<file path="src/rtl/mem_access.sv">
// mem_access: MEM-stage load/store unit sitting between EX and ex_mem_wb.
//
// Takes one memory request from EX, runs it on a word-wide bus, aligns the
// bytes both ways, and hands back write-back data on done. Accesses that
// cross a word boundary run as two word transactions (SPLIT_MISALIGNED=1) or
// fault without touching the bus (SPLIT_MISALIGNED=0). A bus that never
// answers, or an illegal funct3, also ends in a fault.
//
// Ports
//   clk, rst                  clock and synchronous active-low reset
//   ex_valid, ex_mem_ena      request strobe from EX
//   ex_mem_rw                 0 = read, 1 = write
//   ex_funct3                 000 B, 001 H, 010 W, 100 BU, 101 HU
//   ex_addr, ex_wdata         byte address and right-justified store data
//   busy                      EX must hold its inputs while high
//   bus_req/we/addr/be/wdata  bus request side, held stable while bus_req=1
//   bus_ready, bus_rdata      1-cycle completion pulse with read word
//   done, fault               1-cycle pulses when the request finishes
//   mem_rw_o, mem_rdata_o     result of the finished request
//
// state | meaning
// ------+--------------------------------------------------------------
// IDLE  | waiting for a request from EX
// ACC1  | first (or only) bus word, bus_req high
// ACC2  | second word of a split access, next word address
// DONE  | done pulse, results valid; back to IDLE next cycle
module mem_access #(
    parameter bit SPLIT_MISALIGNED = 1'b1,
    parameter int TIMEOUT          = 16
) (
    input  logic        clk,
    input  logic        rst,
    input  logic        ex_valid,
    input  logic        ex_mem_ena,
    input  logic        ex_mem_rw,
    input  logic [2:0]  ex_funct3,
    input  logic [31:0] ex_addr,
    input  logic [31:0] ex_wdata,
    output logic        busy,
    output logic        bus_req,
    output logic        bus_we,
    output logic [31:0] bus_addr,
    output logic [3:0]  bus_be,
    output logic [31:0] bus_wdata,
    input  logic        bus_ready,
    input  logic [31:0] bus_rdata,
    output logic        done,
    output logic        mem_rw_o,
    output logic [31:0] mem_rdata_o,
    output logic        fault
);

    localparam logic ENABLE    = 1'b1;
    localparam logic MEM_WRITE = 1'b1;
    localparam int   CW        = $clog2(TIMEOUT + 1);

    typedef enum logic [1:0] {IDLE, ACC1, ACC2, DONE} state_t;

    state_t        state_q;
    logic          rw_q;
    logic [2:0]    f3_q;
    logic [1:0]    off_q;
    logic          spill_q;
    logic [7:0]    mask_q;
    logic [63:0]   wide_q;
    logic [31:0]   lo_q;
    logic [CW-1:0] cnt_q;

    logic          bus_req_q, bus_we_q, done_q, fault_q, mem_rw_q;
    logic [31:0]   bus_addr_q, bus_wdata_q, mem_rdata_q;
    logic [3:0]    bus_be_q;

    logic          accept;
    logic          illegal;
    logic [3:0]    size_mask;
    logic [7:0]    mask8;
    logic [63:0]   wide;
    logic          spill;

    assign accept = (state_q == IDLE) && ex_valid && (ex_mem_ena == ENABLE);

    always_comb begin
        illegal   = 1'b0;
        size_mask = 4'b0000;
        case (ex_funct3)
            3'b000, 3'b100: size_mask = 4'b0001;
            3'b001, 3'b101: size_mask = 4'b0011;
            3'b010:         size_mask = 4'b1111;
            default:        illegal   = 1'b1;
        endcase
    end

    assign mask8 = {4'b0000, size_mask} << ex_addr[1:0];
    assign wide  = {32'b0, ex_wdata} << {ex_addr[1:0], 3'b000};
    assign spill = |mask8[7:4];

    // Shift the two captured words down to the addressed byte, then extend.
    function automatic logic [31:0] merge(input logic [63:0] hl,
                                          input logic [1:0]  off,
                                          input logic [2:0]  f3);
        logic [63:0] sh;
        logic [31:0] r;
        sh = hl >> {off, 3'b000};
        r  = sh[31:0];
        case (f3)
            3'b000:  merge = {{24{r[7]}}, r[7:0]};
            3'b001:  merge = {{16{r[15]}}, r[15:0]};
            3'b100:  merge = {24'b0, r[7:0]};
            3'b101:  merge = {16'b0, r[15:0]};
            default: merge = r;
        endcase
    endfunction

    always_ff @(posedge clk) begin
        if (!rst) begin
            state_q     <= IDLE;
            rw_q        <= 1'b0;
            f3_q        <= 3'b000;
            off_q       <= 2'b00;
            spill_q     <= 1'b0;
            mask_q      <= 8'h00;
            wide_q      <= 64'h0;
            lo_q        <= 32'h0;
            cnt_q       <= '0;
            bus_req_q   <= 1'b0;
            bus_we_q    <= 1'b0;
            bus_addr_q  <= 32'h0;
            bus_be_q    <= 4'h0;
            bus_wdata_q <= 32'h0;
            done_q      <= 1'b0;
            fault_q     <= 1'b0;
            mem_rw_q    <= 1'b0;
            mem_rdata_q <= 32'h0;
        end else begin
            done_q  <= 1'b0;
            fault_q <= 1'b0;
            case (state_q)
                IDLE: begin
                    if (accept) begin
                        rw_q    <= ex_mem_rw;
                        f3_q    <= ex_funct3;
                        off_q   <= ex_addr[1:0];
                        spill_q <= spill;
                        mask_q  <= mask8;
                        wide_q  <= wide;
                        if (illegal || (spill && !SPLIT_MISALIGNED)) begin
                            state_q     <= DONE;
                            done_q      <= 1'b1;
                            fault_q     <= 1'b1;
                            mem_rw_q    <= ex_mem_rw;
                            mem_rdata_q <= 32'h0;
                        end else begin
                            state_q     <= ACC1;
                            cnt_q       <= '0;
                            bus_req_q   <= 1'b1;
                            bus_we_q    <= (ex_mem_rw == MEM_WRITE);
                            bus_addr_q  <= {ex_addr[31:2], 2'b00};
                            bus_be_q    <= mask8[3:0];
                            bus_wdata_q <= wide[31:0];
                        end
                    end
                end
                ACC1, ACC2: begin
                    if (bus_ready) begin
                        if (state_q == ACC1 && spill_q) begin
                            // Second word: next word address, wraps at the top.
                            state_q     <= ACC2;
                            lo_q        <= bus_rdata;
                            cnt_q       <= '0;
                            bus_addr_q  <= bus_addr_q + 32'd4;
                            bus_be_q    <= mask_q[7:4];
                            bus_wdata_q <= wide_q[63:32];
                        end else begin
                            state_q     <= DONE;
                            bus_req_q   <= 1'b0;
                            done_q      <= 1'b1;
                            mem_rw_q    <= rw_q;
                            if (rw_q == MEM_WRITE)
                                mem_rdata_q <= 32'h0;
                            else if (state_q == ACC1)
                                mem_rdata_q <= merge({32'h0, bus_rdata}, off_q, f3_q);
                            else
                                mem_rdata_q <= merge({bus_rdata, lo_q}, off_q, f3_q);
                        end
                    end else if (cnt_q == CW'(TIMEOUT - 1)) begin
                        state_q     <= DONE;
                        bus_req_q   <= 1'b0;
                        done_q      <= 1'b1;
                        fault_q     <= 1'b1;
                        mem_rw_q    <= rw_q;
                        mem_rdata_q <= 32'h0;
                    end else begin
                        cnt_q <= cnt_q + 1'b1;
                    end
                end
                default: state_q <= IDLE;
            endcase
        end
    end

    assign busy        = accept || (state_q == ACC1) || (state_q == ACC2);
    assign bus_req     = bus_req_q;
    assign bus_we      = bus_we_q;
    assign bus_addr    = bus_addr_q;
    assign bus_be      = bus_be_q;
    assign bus_wdata   = bus_wdata_q;
    assign done        = done_q;
    assign fault       = fault_q;
    assign mem_rw_o    = mem_rw_q;
    assign mem_rdata_o = mem_rdata_q;

endmodule

</file>
<file path="config.mk">
export PLATFORM = ihp-sg13g2
export DESIGN_NAME = mem_access
export DESIGN_NICKNAME = d
export VERILOG_FILES = /design/src/rtl/mem_access.sv
export SDC_FILE = /design/constraint.sdc
export NUM_CORES = 1
export LEC_CHECK = 0
export ABC_CLOCK_PERIOD_IN_PS = 1200
export BUFFER_PORTS_ARGS = -buffer_cell sg13g2_buf_2
export CORE_MARGIN = 20
export CORE_UTILIZATION = 30
export CTS_BUF_LIST = sg13g2_buf_8
export DETAILED_ROUTE_END_ITERATION = 7
export GPL_TIMING_DRIVEN = 0
export PLACE_DENSITY_LB_ADDON = 0.15
export SKIP_CTS_REPAIR_TIMING = 1
export SLEW_MARGIN = 30
export SYNTH_ARGS = -nofsm -noshare
export SYNTH_HDL_FRONTEND = slang
export SYNTH_SLANG_ARGS = --single-unit
</file>
<file path="constraint.sdc">
create_clock -name clk -period 1.2 [get_ports clk]
set_input_delay 0.12 -clock clk [delete_from_list [all_inputs] [get_ports clk]]
set_output_delay 0.12 -clock clk [all_outputs]
set_load 0.01 [all_outputs]
</file>
## Word-level counts from Yosys, hierarchy flattened

Index checks and enable logic that the tools add are counted.
Widths: inputs -> output; s select.

| storage, ports and cells | value |
|---|---|
| flip-flop bits (word level) | 223 |
| output and inout bits | 106 |
| input port bits | 105 |

| operators by class | value |
|---|---|
| muxes and demuxes | 58 |
| shifts and indexed selects | 4 |
| equal/unequal tests | 19 |
| $add $sub $neg | 2 |
| reductions and logical operators | 22 |

Operators with widths:

| kind | count |
|---|---|
| $mux 32 | 15 |
| $pmux 32 s4 | 2 |
| $pmux 32 s2 | 3 |
| $shl 32x5->64 | 1 |
| $shr 64x5->32 | 1 |
| $add 32x3->32 const B | 1 |
| $shr 32x5->32 | 1 |
| $mux 5 | 5 |
| $reduce_and 5->1 | 4 |
| $mux 1 | 17 |
| $mux 4 | 4 |
| $eq 3x3->1 const B | 4 |
| $ne 3x3->1 const B | 4 |
| $pmux 4 s3 | 1 |
| $ne 2x2->1 const B | 5 |
| $pmux 5 s2 | 1 |
| $mux 2 | 4 |
| $pmux 1 s2 | 4 |
| $pmux 4 s2 | 1 |
| $shl 4x2->8 | 1 |
| $eq 3x1->1 const B | 2 |
| $logic_not 3->1 | 2 |
| $reduce_and 3->1 | 2 |
| $reduce_or 2->1 | 3 |
| 13 further kinds | 17 |

## Longest topological paths before layout

Gate-level depths: netlist of run 1.

| logic depth | value |
|---|---|
| word-level depth | 7 |
| mapped depth | 10 |

## Worst setup path before layout of run 1

OpenSTA, ideal clock, no wires.

| path | value |
|---|---|
| path kind | reg-to-reg |
| start point | register bus_addr_q[3] (netlist: bus_addr[3]) |
| end point | register bus_addr_q[23] (netlist: bus_addr[23]) |
| arrival | 1.172 ns |
| cell stages (with the launch flop) | 9 |
| period minus slack after synthesis | 1.307 ns |
| setup slack | -0.107 ns |
| path through | dfrbpq_1 -> buf_8 -> nand4_1 -> buf_4 -> nor4_2 -> and2_1 -> buf_8 -> a221oi_1 -> nor4_2 |

| on the way | value |
|---|---|
| word-level cells in the longest chain between the ends | 4 |

RTL lines:

| item | line | source |
|---|---|---|
| start, declared | 70 | `logic [31:0] bus_addr_q, bus_wdata_q, mem_rdata_q;` |
| start signal, assigned | 157 | `bus_addr_q <= {ex_addr[31:2], 2'b00};` |
| start signal, assigned | 170 | `bus_addr_q <= bus_addr_q + 32'd4;` |
| $add 32x3->32 | 170 |  |
| $mux 32 | 165 | `if (state_q == ACC1 && spill_q) begin` |
| $mux 32 | 164 | `if (bus_ready) begin` |
| $pmux 32 s2 | 137 | `case (state_q)` |

No other way between the ends. The select of a mux whose other input is x is not followed.
A chain may end at the register's enable or synchronous reset.

## Worst setup path after layout of run 1

| path | value |
|---|---|
| start point | register off_q[1] |
| end point | register mem_rdata_q[24] (netlist: mem_rdata_o[24]) |

| on the way | value |
|---|---|
| word-level cells in the longest chain between the ends | 7 |
| elaborated cells on any way between the ends | 9 |
| those cells by class | shift (2); mux (7) |

RTL lines:

| item | line | source |
|---|---|---|
| start, declared | 62 | `logic [1:0] off_q;` |
| start signal, assigned | 142 | `off_q <= ex_addr[1:0];` |
| $shr 64x5->32 or $shr 32x5->32 (tied branches) | 103 | `sh = hl >> {off, 3'b000};` |
| $pmux 32 s4 | 105 | `case (f3)` |
| $mux 32 * | 180 | `else if (state_q == ACC1)` |
| $mux 32 * | 178 | `if (rw_q == MEM_WRITE)` |
| $mux 32 * | 165 |  |
| $mux 32 * | 164 |  |
| $pmux 32 s2 * | 137 |  |
| end signal, assigned | 181 | `mem_rdata_q <= merge({32'h0, bus_rdata}, off_q, f3_q);` |
| end signal, assigned | 183 | `mem_rdata_q <= merge({bus_rdata, lo_q}, off_q, f3_q);` |
| end, declared | 70 |  |

Every way passes the cells marked *; elsewhere a longest branch is shown, timed or not. The select of a mux whose other input is x is not followed.

==> impl_summary.txt, run 1 <==
----------------------------------------------------
[Routing]
  Total via count in the routed design ... 12,300
  Vias per std cell ... ~6.3
  Number of design rule violations left after detail routing ... 0
  Routed length on Metal4 ... about 4 mm
  Detailed-routing iteration count for the pre-antenna-repair pass ... 5
  Post-route antenna net violation count ... 0
  First DRT Iteration DRCs ... 981
  Mean routed wirelength per cell ... around 38 um
  Metal3 WL post-DR ... roughly 32 mm
  Total routed wirelength ... 74.0 mm
  Wire length on Metal2 ... around 38 mm

[Timing]
  Post-route fraction of the period consumed by the critical path ... 1.26
  Number of slew-limit violations in the final report ... 0
  Fmax ... about 660 MHz
  Number of max-fanout violations in the final report ... 1
  Unrepaired setup endpoints after global routing ... true
  Final hold violations ... 0
  Headroom to the max-slew limit ... 0.848
  Setup Skew ... 0.00918 ns
  Worst-Margin Slew ... between 0.3 and 0.4 ns
  Min Clock Period, post-route ... 1.51 ns
  Final Worst Setup Slack ... -0.308 ns
  Number of failing setup endpoints in the final timing report ... between 100 and 150

[Synthesis]
  Netlist cell types ... 39
  Post-Syn Instances ... roughly 1,300
  Post-synthesis sequential area ratio ... 0.430
  Most used flip-flop cell after synthesis ... dfrbpq_1
  Number of storage elements in the synthesis netlist ... approximately 180
  Average cell area after synthesis ... approximately 16 sq um
  Number of warnings reported in the yosys synthesis log ... 1
  Cell Area, Synth ... 0.0199 sq mm

[Clock tree]
  Sinks on Clock Net ... 175
  CTS HTree Levels ... 5
  Root buffer cell ... buf_8
  Clock tree from TritonCTS ... done
  Clock insertion delay at the later pin of the skew report ... 0.32 ns
  Deepest clock path buffer count ... 3
  Total clock buffers created by CTS ... just under 50
  Clock-pin slew on the worst setup and hold paths ... approximately 0.030 ns

[Status]
  Status ... finished, violations left
  Violated checks ... max-fanout violations, negative setup slack

[Setup path]
  Cell family contributing the most delay on the critical path ... compound AO/OA/AOI/OAI gates
  Element type at the critical path end ... flop
  Required arrival time at the worst endpoint ... about 1.4 ns
  Element type at the critical path start ... flop
  Stages on worst setup path ... 11
  Count of buffering cells on the critical path with inverters included ... 6
  Slowest cell on the critical path ... a221oi_1
  Delay of the slowest cell on the worst path ... around 0.26 ns
  Worst-path cell chain ... buf_8 > buf_16 > mux4_1 > a21o_1 > buf_8 > buf_16 > a21oi_2 > buf_8 > buf_16 > a221oi_1 > a21o_1
  Critical path type ... flop to flop
  Crit path DAT ... between 1.5 and 2 ns
  Critical-path maximum fanout ... 8
  Worst reg-to-reg path cell count ... 11

[Die]
  Overall die area ... 0.0886 sq mm
  Die outline width ... 298 um
  Number of ports placed on the die boundary ... roughly 210
  Inserted tap cell count ... 0
  Core area ... about 0.065 sq mm
  Number of placement rows ... between 60 and 70
  Die H ... a little under 300 um
  Initial core utilization ... 0.306

[Final layout]
  Share of final-layout standard cells stronger than drive strength 1 ... 0.329
  Final design utilization ... 0.476
  Layout net count ... a little over 2,000
  Antenna diode instance count ... 0
  Syn-to-layout area delta ... 55.7%
  Finished Layout Cells ... between 1,500 and 2,000

[Pwr]
  P_int ... approximately 13 mW
  Cell area power density ... 557 mW/mm^2
  Part of the power in registers ... 0.480
  Switching portion of total power ... 0.222
  Part of the power in the clock network ... 0.288
  Combinational power share ... 0.232
  Total Power Consumption ... ~17 mW
  Total leakage power ... 2400 nW
  Sw power ... 3.84 mW
  Maximum VDD drop ... ~0.019 V

[Global routing]
  Wire length of the first global-routing pass ... between 90 and 100 mm
  Maximum number of pins on one net before global-route repair ... 17
  Overall overflow remaining after global route ... 0
  GRT Util Overall ... 0.102
  Antenna violations before repair ... 0
  Via count of the first global-routing pass ... between 10,000 and 15,000

[Placed design]
  HPWL after detailed placement ... between 50 and 60 mm
  GPL Wtd Cong ... roughly 0.56
  Input/output buffers ... 204
  Number of instances in the placed design ... between 1,500 and 2,000

[Job]
  Max-capacitance violation count ... 0

[Hold path]
  Hold/Removal Path Class ... input pin to flop
  Cell count of the worst hold path ... 3

----------------------------------------------------
## kinds of logic after synthesis
group                     count (synthesis)  synth area share
buffers and inverters                   150            0.0691
DFF                                     175             0.430
xor gates and xnor gates                  2           0.00146
muxes                                   102             0.115
other                                     2          0.000729
AOI/OAI and AO/OA                       308             0.166
and+or+nand+nor                         513             0.217
## cell usage after synthesis (all sizes together), types with 26 or more instances
cell type | count | share of area
nand3 | 72 | 0.033
nor2 | 88 | 0.032
nor3 | 38 | 0.018
nand2 | 194 | 0.071
dfrbpq | 175 | 0.43
buf | 132 | 0.064
a22oi | 46 | 0.025
o21ai | 66 | 0.030
a221oi | 55 | 0.040
mux2 | 80 | 0.073
a21oi | 113 | 0.053
a21o | 28 | 0.018
and2 | 26 | 0.012
## state kept, by name, indices dropped and copies added (netlist names)
name,cells
bus_wdata,32
wide_q,24
bus_be,4
cnt_q,5
mem_rdata_o,32
rw_q,1
bus_we,1
mask_q,3
lo_q,32
bus_addr,30
fault,1
off_q,2
bus_req,1
mem_rw_o,1
state_q,2
f3_q,3
done,1
## layout by cell type (no fill, tap or decap), types with 15 or more instances in the layout
cell type        n
inv_1           32
mux2_1          80
nand3_1         72
a21o_1          28
mux4_1          22
nand2b_1        19
a21oi_2         53
dfrbpq_1       168
nor2_2          15
buf_1          121
dlygate4sd3_1   39
nand4_1         16
buf_4           33
a22oi_1         46
a21oi_1         60
nor3_1          25
nand2_2         48
or2_1           20
nor2_1          73
and2_1          24
a221oi_1        55
nand2_1        146
buf_2          266
tiehi          175
o21ai_1         66
buf_8          123
buf_16          68
## per-layer routing
layer   global-route usage  share of wire  vias to the layer above
Metal5                   0        0.00032                        -
Metal2               0.251           0.51                     5847
Metal4             0.00386          0.055                        8
Metal3               0.163           0.43                      533
Metal1                   -              -                     5885
## worst register-to-register path, stage delays in order, from the launching register on
cell and delay, ns:
dfrbpq_2 0.18, buf_8 0.09, buf_16 0.08, mux4_1 0.11, a21o_1 0.13, buf_8 0.09, buf_16 0.07, a21oi_2 0.06
buf_8 0.12, buf_16 0.08, a221oi_1 0.26, a21o_1 0.14
## area by class of cell
type,instances,area (sq um)
fillers,3826,34100
multi-input cells,925,10600
flip-flops and latches,175,8590
repair buffers,472,6800
plain buffers,129,2440
tie cells,177,1280
clock buffers,49,1160
inverters,18,99.8
clock inverters,15,81.6
## power groups by stage
stage,sequential (mW),clock [mW],combinational [mW]
after floorplan,8.35,0,1.25
after global placement,8.35,0,2.13
after detailed placement,8.36,0,2.30
after CTS,8.28,5.01,2.30
after global routing,8.31,5.26,4.23
final,8.30,4.97,4.02
## final timing paths
| kind | start | to | slack, ns |
|---|---|---|---|
| max | off_q[1] | mem_rdata_o[24] | -0.31 |
| min | ex_funct3[0] | f3_q[0] | 0.03 |
| max reg2reg | off_q[1] | mem_rdata_o[24] | -0.31 |
| min reg2reg | cnt_q[4] | cnt_q[4] | 0.28 |
## through the flow
| stage | setup TNS [ns] | area, sq um | worst slack [ns] | hold slack, ns |
|---|---|---|---|---|
| CTS | -114.37 | 25000 | -1.09 | -0.0535 |
| floorplan | -0.203 | 21200 | -0.0273 | 0.226 |
| detailed placement | -122.08 | 23800 | -1.08 | 0.266 |
| global route | -31.30 | 31000 | -0.352 | 0.00271 |
| finish | -23.47 | 31000 | -0.308 | 0.0260 |
| global placement | -45.64 | 23100 | -0.423 | 0.264 |
(Power assumes the default switching activity.)
==> inputs of run 2 (changes only) <==
--- a/config.mk
+++ b/config.mk
@@ -13,6 +13,7 @@
 export DETAILED_ROUTE_END_ITERATION = 7
 export GPL_TIMING_DRIVEN = 0
 export PLACE_DENSITY_LB_ADDON = 0.15
+export REMOVE_ABC_BUFFERS = 1
 export SKIP_CTS_REPAIR_TIMING = 1
 export SLEW_MARGIN = 30
 export SYNTH_ARGS = -nofsm -noshare
==> impl_summary.txt, run 2 (same netlist as run 1, synthesis figures left out) <==
----------------------------------------------------
[Status]
  Status ... finished, violations left
  Violated checks ... max-fanout violations, negative setup slack

[Placed design]
  HPWL after detailed placement ... 47.1 mm (-18%)
  GPL Wtd Cong ... 0.540 (-3.9%)
  Post-placement cell area ... 0.0230 sq mm (-3.5%)
  Pre-CTS WS ... -1.86 ns (-0.781 ns)
  Input/output buffers ... 208 (+2.0%)

[Die]
  Inserted tap cell count ... 0 (unchanged)
  Initial core utilization ... 0.306 (unchanged)
  Die outline width ... 298 um (unchanged)
  Core area ... 0.0652 sq mm (unchanged)
  Overall die area ... 0.0886 sq mm (unchanged)
  Number of ports placed on the die boundary ... 211 (unchanged)
  Number of placement rows ... 67 (unchanged)
  Die H ... 298 um (unchanged)

[Routing]
  Post-route antenna net violation count ... 0 (unchanged)
  Total via count in the routed design ... 11,400 (-6.9%)
  Total routed wirelength ... 62.3 mm (-16%)
  Vias per std cell ... 6.02 (-3.8%)
  First DRT Iteration DRCs ... 725 (-26%)
  Mean routed wirelength per cell ... 32.9 um (-13%)
  Detailed-routing iteration count for the pre-antenna-repair pass ... 5 (unchanged)
  Number of design rule violations left after detail routing ... 0 (unchanged)

[Final layout]
  Layout net count ... 1,989 (-3.1%)
  Most frequent cells in the layout ... buf_2 (248), tiehi (175), dfrbpq_1 (170)
  Antenna diode instance count ... 0 (unchanged)
  Fill cell count ... 3,976 (+3.9%)
  Most common cell after layout, fill and taps aside ... buf_2
  Share of final-layout standard cells stronger than drive strength 1 ... 0.296 (-0.0323)
  Syn-to-layout area delta ... 46.2%
  Post-route cell area ... 0.0291 sq mm (-6.1%)

[Global routing]
  Antenna violations before repair ... 0 (unchanged)
  Wire length of the first global-routing pass ... 86.6 mm (-11%)
  Via count of the first global-routing pass ... 10,900 (-3.6%)
  Overall overflow remaining after global route ... 0 (unchanged)
  Maximum number of pins on one net before global-route repair ... 17 (unchanged)
  GRT Util Overall ... 0.0870 (-0.0150)

[Clock tree]
  Total clock buffers created by CTS ... 49 (unchanged)
  Clock insertion delay at the later pin of the skew report ... 0.32 ns (about the same)
  Clock-pin slew on the worst setup and hold paths ... 0.03 ns (about the same)
  CTS HTree Levels ... 5 (unchanged)
  Sinks on Clock Net ... 175 (unchanged)
  Clock tree from TritonCTS ... done
  Deepest clock path buffer count ... 3 (unchanged)
  Root buffer cell ... buf_8

[Timing]
  Post-route fraction of the period consumed by the critical path ... 1.30 (+0.0454)
  Number of max-fanout violations in the final report ... 1 (unchanged)
  Final hold violations ... 0 (unchanged)
  Number of failing setup endpoints in the final timing report ... 159 (+12%)
  Fmax ... 640 MHz (-3.5%)
  Number of slew-limit violations in the final report ... 0 (unchanged)
  Unrepaired setup endpoints after global routing ... true
  Final Worst Setup Slack ... -0.362 ns (-0.0544 ns)
  Setup Skew ... 0.00979 ns (+0.000608 ns)
  Min Clock Period, post-route ... 1.56 ns (+0.0544 ns)
  Worst-Margin Slew ... 0.527 ns (+0.147 ns)
  Headroom to the max-slew limit ... 0.790 (-0.0587)

[Setup path]
  Critical path type ... flop to flop
  Source of the critical timing path ... state_q[0]
  Element type at the critical path end ... flop
  Critical-path maximum fanout ... 7 (-1)
  Worst reg-to-reg path cell count ... 11 (unchanged)
  Launch point of the worst reg-to-reg path ... state_q[0]
  Required arrival time at the worst endpoint ... 1.40 ns (about the same)
  Crit path DAT ... 1.76 ns (+0.06 ns)
  Element type at the critical path start ... flop

[Pwr]
  Switching portion of total power ... 0.214 (-0.00780)
  Total leakage power ... 2460 nW (+2.5%)
  Combinational power share ... 0.190 (-0.042)
  Cell area power density ... 561 mW/mm^2 (+0.72%)
  P_int ... 12.8 mW (-4.5%)
  Maximum VDD drop ... 0.00731 V (-62%)
  Part of the power in the clock network ... 0.302 (+0.014)
  Sw power ... 3.50 mW (-8.7%)
  Part of the power in registers ... 0.508 (+0.028)

[Job]
  Max-capacitance violation count ... 0 (unchanged)

[Hold path]
  Min-Delay Startpoint ... ex_addr[12]
  Cell count of the worst hold path ... 3 (unchanged)
  Hold/Removal Path Class ... input pin to flop

----------------------------------------------------
==> run 2: metal layers <==
metal / global-route usage / wire, um / vias to the layer above
Metal1: - / - / 5753
Metal2: 0.210 / 32800 / 5385
Metal3: 0.145 / 28000 / 280
Metal4: 0 / 1540 / 4
Metal5: 0 / 14 / -
==> run 2: worst max-delay path, cell delays in order, from the launching register on <==
cell      delay, ns
dfrbpq_2       0.19
buf_8          0.08
buf_16         0.07
xnor2_1        0.10
buf_2          0.12
buf_8          0.08
a21oi_2        0.04
a221oi_1       0.26
buf_4          0.22
buf_16         0.10
buf_1          0.07
a21o_1         0.11
==> run 2: cell type report <==
class,instances,area [sq um],share of cell area
Multi-Input combinational cell,925,10500,0.361
Timing Repair Buffer,538,7420,0.255
Sequential cell,175,8580,0.295
Inverter,18,99.8,0.00343
Clock buffer,49,1160,0.0397
Tie cell,177,1280,0.0441
Clock inverter,15,81.6,0.00280
==> run 2: path summary, 6_finish.rpt <==
kind                      to  slack [ns]
min reg2reg  mem_rdata_o[10]        0.28
max reg2reg  mem_rdata_o[29]       -0.36
max          mem_rdata_o[29]       -0.36
min             bus_addr[12]        0.03
==> run 2: power groups by stage <==
| stage | logic [mW] | registers [mW] | clock network, mW |
|---|---|---|---|
| floorplan | 1.09 | 8.40 | 0 |
| global placement | 1.92 | 8.42 | 0 |
| detailed placement | 2.02 | 8.36 | 0 |
| CTS | 2.03 | 8.28 | 5.03 |
| global route | 3.33 | 8.31 | 5.27 |
| finish | 3.11 | 8.30 | 4.94 |
==> run 2: metrics by stage <==
| stage | power, mW | hold slack (ns) | setup TNS, ns | util | std cells |
|---|---|---|---|---|---|
| 2_1_floorplan | 9.49 | 0.207 | -188.90 | - | 1295 |
| 3_3_place_gp | 10.3 | 0.272 | -481.59 | 0.335 | 1503 |
| 3_5_place_dp | 10.4 | 0.268 | -191.46 | 0.353 | 1666 |
| 4_1_cts | 15.3 | -0.0490 | -194.63 | 0.372 | 1730 |
| 5_1_grt | 16.9 | 0.00466 | -44.95 | 0.447 | 1897 |
| 6_report | 16.4 | 0.0331 | -30.47 | 0.447 | 1897 |
==> inputs of run 3 (changes only) <==
--- a/config.mk
+++ b/config.mk
@@ -7,12 +7,13 @@
 export LEC_CHECK = 0
 export ABC_CLOCK_PERIOD_IN_PS = 1200
 export BUFFER_PORTS_ARGS = -buffer_cell sg13g2_buf_2
+export CAP_MARGIN = 20
 export CORE_MARGIN = 20
 export CORE_UTILIZATION = 30
 export CTS_BUF_LIST = sg13g2_buf_8
 export DETAILED_ROUTE_END_ITERATION = 7
 export GPL_TIMING_DRIVEN = 0
-export PLACE_DENSITY_LB_ADDON = 0.15
+export PLACE_DENSITY = 0.56
 export REMOVE_ABC_BUFFERS = 1
 export SKIP_CTS_REPAIR_TIMING = 1
 export SLEW_MARGIN = 30
==> impl_summary.txt, run 3 (same netlist as run 1, synthesis figures left out) <==
----------------------------------------------------
[Status]
  Status ... finished, violations left
  Violated checks ... max-fanout violations, negative setup slack

[Die]
  Number of ports placed on the die boundary ... 211 (unchanged)
  Core area ... 0.0652 sq mm (unchanged)
  Die outline width ... 298 um (unchanged)
  Die H ... 298 um (unchanged)
  Overall die area ... 0.0886 sq mm (unchanged)
  Initial core utilization ... 0.306 (unchanged)
  Number of placement rows ... 67 (unchanged)
  Inserted tap cell count ... 0 (unchanged)

[Final layout]
  Antenna diode instance count ... 0 (unchanged)
  Syn-to-layout area delta ... 45.3%
  Most frequent cells in the layout ... buf_2 (237), tiehi (175), nand2_1 (174)
  Share of final-layout standard cells stronger than drive strength 1 ... 0.277 (-0.0190)
  Finished Layout Cells ... 1,897 (unchanged)
  Most common cell after layout, fill and taps aside ... buf_2
  Post-route cell area ... 0.0289 sq mm (-0.62%)
  Layout net count ... 1,989 (unchanged)

[Setup path]
  Critical-path maximum fanout ... 8 (+1)
  Critical path type ... flop to flop
  Count of buffering cells on the critical path with inverters included ... 5 (-2)
  Element type at the critical path start ... flop
  Worst-path cell chain ... buf_8 > nand2b_1 > buf_8 > o21ai_1 > nand3_1 > buf_4 > buf_4 > buf_8 > a221oi_1 > a21o_1
  Delay of the slowest cell on the worst path ... 0.22 ns (-0.04 ns)
  Slowest cell on the critical path ... dfrbpq_2
  Crit path DAT ... 1.71 ns (-0.05 ns)
  Required arrival time at the worst endpoint ... 1.40 ns (about the same)
  Cell repeated most along the worst path ... buf_8
  Element type at the critical path end ... flop
  Cell family contributing the most delay on the critical path ... buffers and inverters

[Global routing]
  Antenna violations before repair ... 0 (unchanged)
  Wire length of the first global-routing pass ... 85.6 mm (-1.1%)
  Via count of the first global-routing pass ... 11,000 (+0.53%)
  Maximum number of pins on one net before global-route repair ... 17 (unchanged)
  GRT Util Overall ... 0.0857 (-0.00133)
  Overall overflow remaining after global route ... 0 (unchanged)

[Timing]
  Final hold violations ... 0 (unchanged)
  Number of slew-limit violations in the final report ... 0 (unchanged)
  Number of failing setup endpoints in the final timing report ... 106 (-33%)
  Post-route fraction of the period consumed by the critical path ... 1.26 (-0.0404)
  Worst-Margin Slew ... 0.460 ns (-0.0673 ns)
  Setup Skew ... 0.00813 ns (-0.00166 ns)
  Final Worst Setup Slack ... -0.313 ns (+0.0485 ns)
  Headroom to the max-slew limit ... 0.816 (+0.0268)
  Min Clock Period, post-route ... 1.51 ns (-0.0485 ns)
  Number of max-fanout violations in the final report ... 1 (unchanged)
  Unrepaired setup endpoints after global routing ... true
  Fmax ... 661 MHz (+3.2%)

[Routing]
  Number of design rule violations left after detail routing ... 0 (unchanged)
  Highest metal used ... Metal5
  Routed length on Metal4 ... 2.35 mm (+52%)
  Post-route antenna net violation count ... 0 (unchanged)
  Wire length on Metal2 ... 31.8 mm (-3.1%)
  Mean routed wirelength per cell ... 32.4 um (-1.2%)
  Detailed-routing iteration count for the pre-antenna-repair pass ... 5 (unchanged)
  Metal3 WL post-DR ... 27.4 mm (-2.1%)
  Total routed wirelength ... 61.5 mm (-1.2%)
  First DRT Iteration DRCs ... 777 (+7.2%)
  Total via count in the routed design ... 11,500 (+0.27%)
  Vias per std cell ... 6.04 (+0.27%)

[Pwr]
  Cell area power density ... 566 mW/mm^2 (+0.78%)
  Maximum VDD drop ... 0.00854 V (+17%)
  Total leakage power ... 2460 nW (+0.36%)
  Total Power Consumption ... 16.4 mW (+0.16%)

[Clock tree]
  Clock insertion delay at the later pin of the skew report ... 0.32 ns (about the same)
  Total clock buffers created by CTS ... 49 (unchanged)
  CTS HTree Levels ... 5 (unchanged)
  Clock tree from TritonCTS ... done
  Clock-pin slew on the worst setup and hold paths ... 0.03 ns (about the same)
  Sinks on Clock Net ... 175 (unchanged)
  Root buffer cell ... buf_8
  Deepest clock path buffer count ... 3 (unchanged)

[Placed design]
  Post-placement cell area ... 0.0230 sq mm (-0.13%)
  Number of instances in the placed design ... 1,662 (-0.24%)
  GPL Wtd Cong ... 0.548 (+1.6%)
  HPWL after detailed placement ... 46.4 mm (-1.5%)
  Input/output buffers ... 208 (unchanged)

[Job]
  Max-capacitance violation count ... 0 (unchanged)

[Hold path]
  Hold/Removal Path Class ... input pin to flop

----------------------------------------------------
-- run 3: worst reg2reg max path, delay by kind of cell (launching register included) --
family / cells / stage delay, ns
DFF: 1 / 0.22
AOI/OAI and AO/OA: 3 / 0.43
buffers and inverters: 5 / 0.51
and+or+nand+nor: 2 / 0.22
-- run 3: metal layers --
metal | GRT usage | vias to the layer above
Metal1 | - | 5748
Metal2 | 0.206 | 5314
Metal3 | 0.143 | 388
Metal4 | 0.000434 | 3
Metal5 | 0 | -
-- run 3: final timing paths --
check / startpoint / end / slack [ns] / depth (start not counted)
max reg2reg: state_q[0] / mem_rdata_o[19] / -0.31 / 10
min: ex_funct3[0] / f3_q[0] / 0.02 / 3
min reg2reg: mem_rdata_o[8] / mem_rdata_o[8] / 0.28 / 2
max: state_q[0] / mem_rdata_o[19] / -0.31 / 10
-- run 3: cell type report --
cell class | instances | area [sq um]
Fill cell | 3970 | 36200
Multi-Input combinational cell | 925 | 10300
Sequential cell | 175 | 8590
Timing Repair Buffer | 538 | 7400
Tie cell | 177 | 1280
Clock buffer | 49 | 1160
Inverter | 18 | 111
Clock inverter | 15 | 81.6
-- run 3: per-stage QoR --
step,setup TNS [ns],utilization,setup WS [ns],hold slack (ns)
after floorplan,-188.90,-,-2.12,0.207
after global placement,-460.30,0.335,-4.13,0.267
after detailed placement,-154.00,0.352,-1.44,0.274
after CTS,-148.82,0.371,-1.38,-0.0357
after global routing,-24.80,0.444,-0.382,0.000492
final,-17.16,0.444,-0.313,0.0210
-- run 3: report_power, final --
group | internal [mW] | switching, mW
clock network | 3.03 | 1.93
logic | 1.66 | 1.46
registers | 8.18 | 0.121
total | 12.9 | 3.50
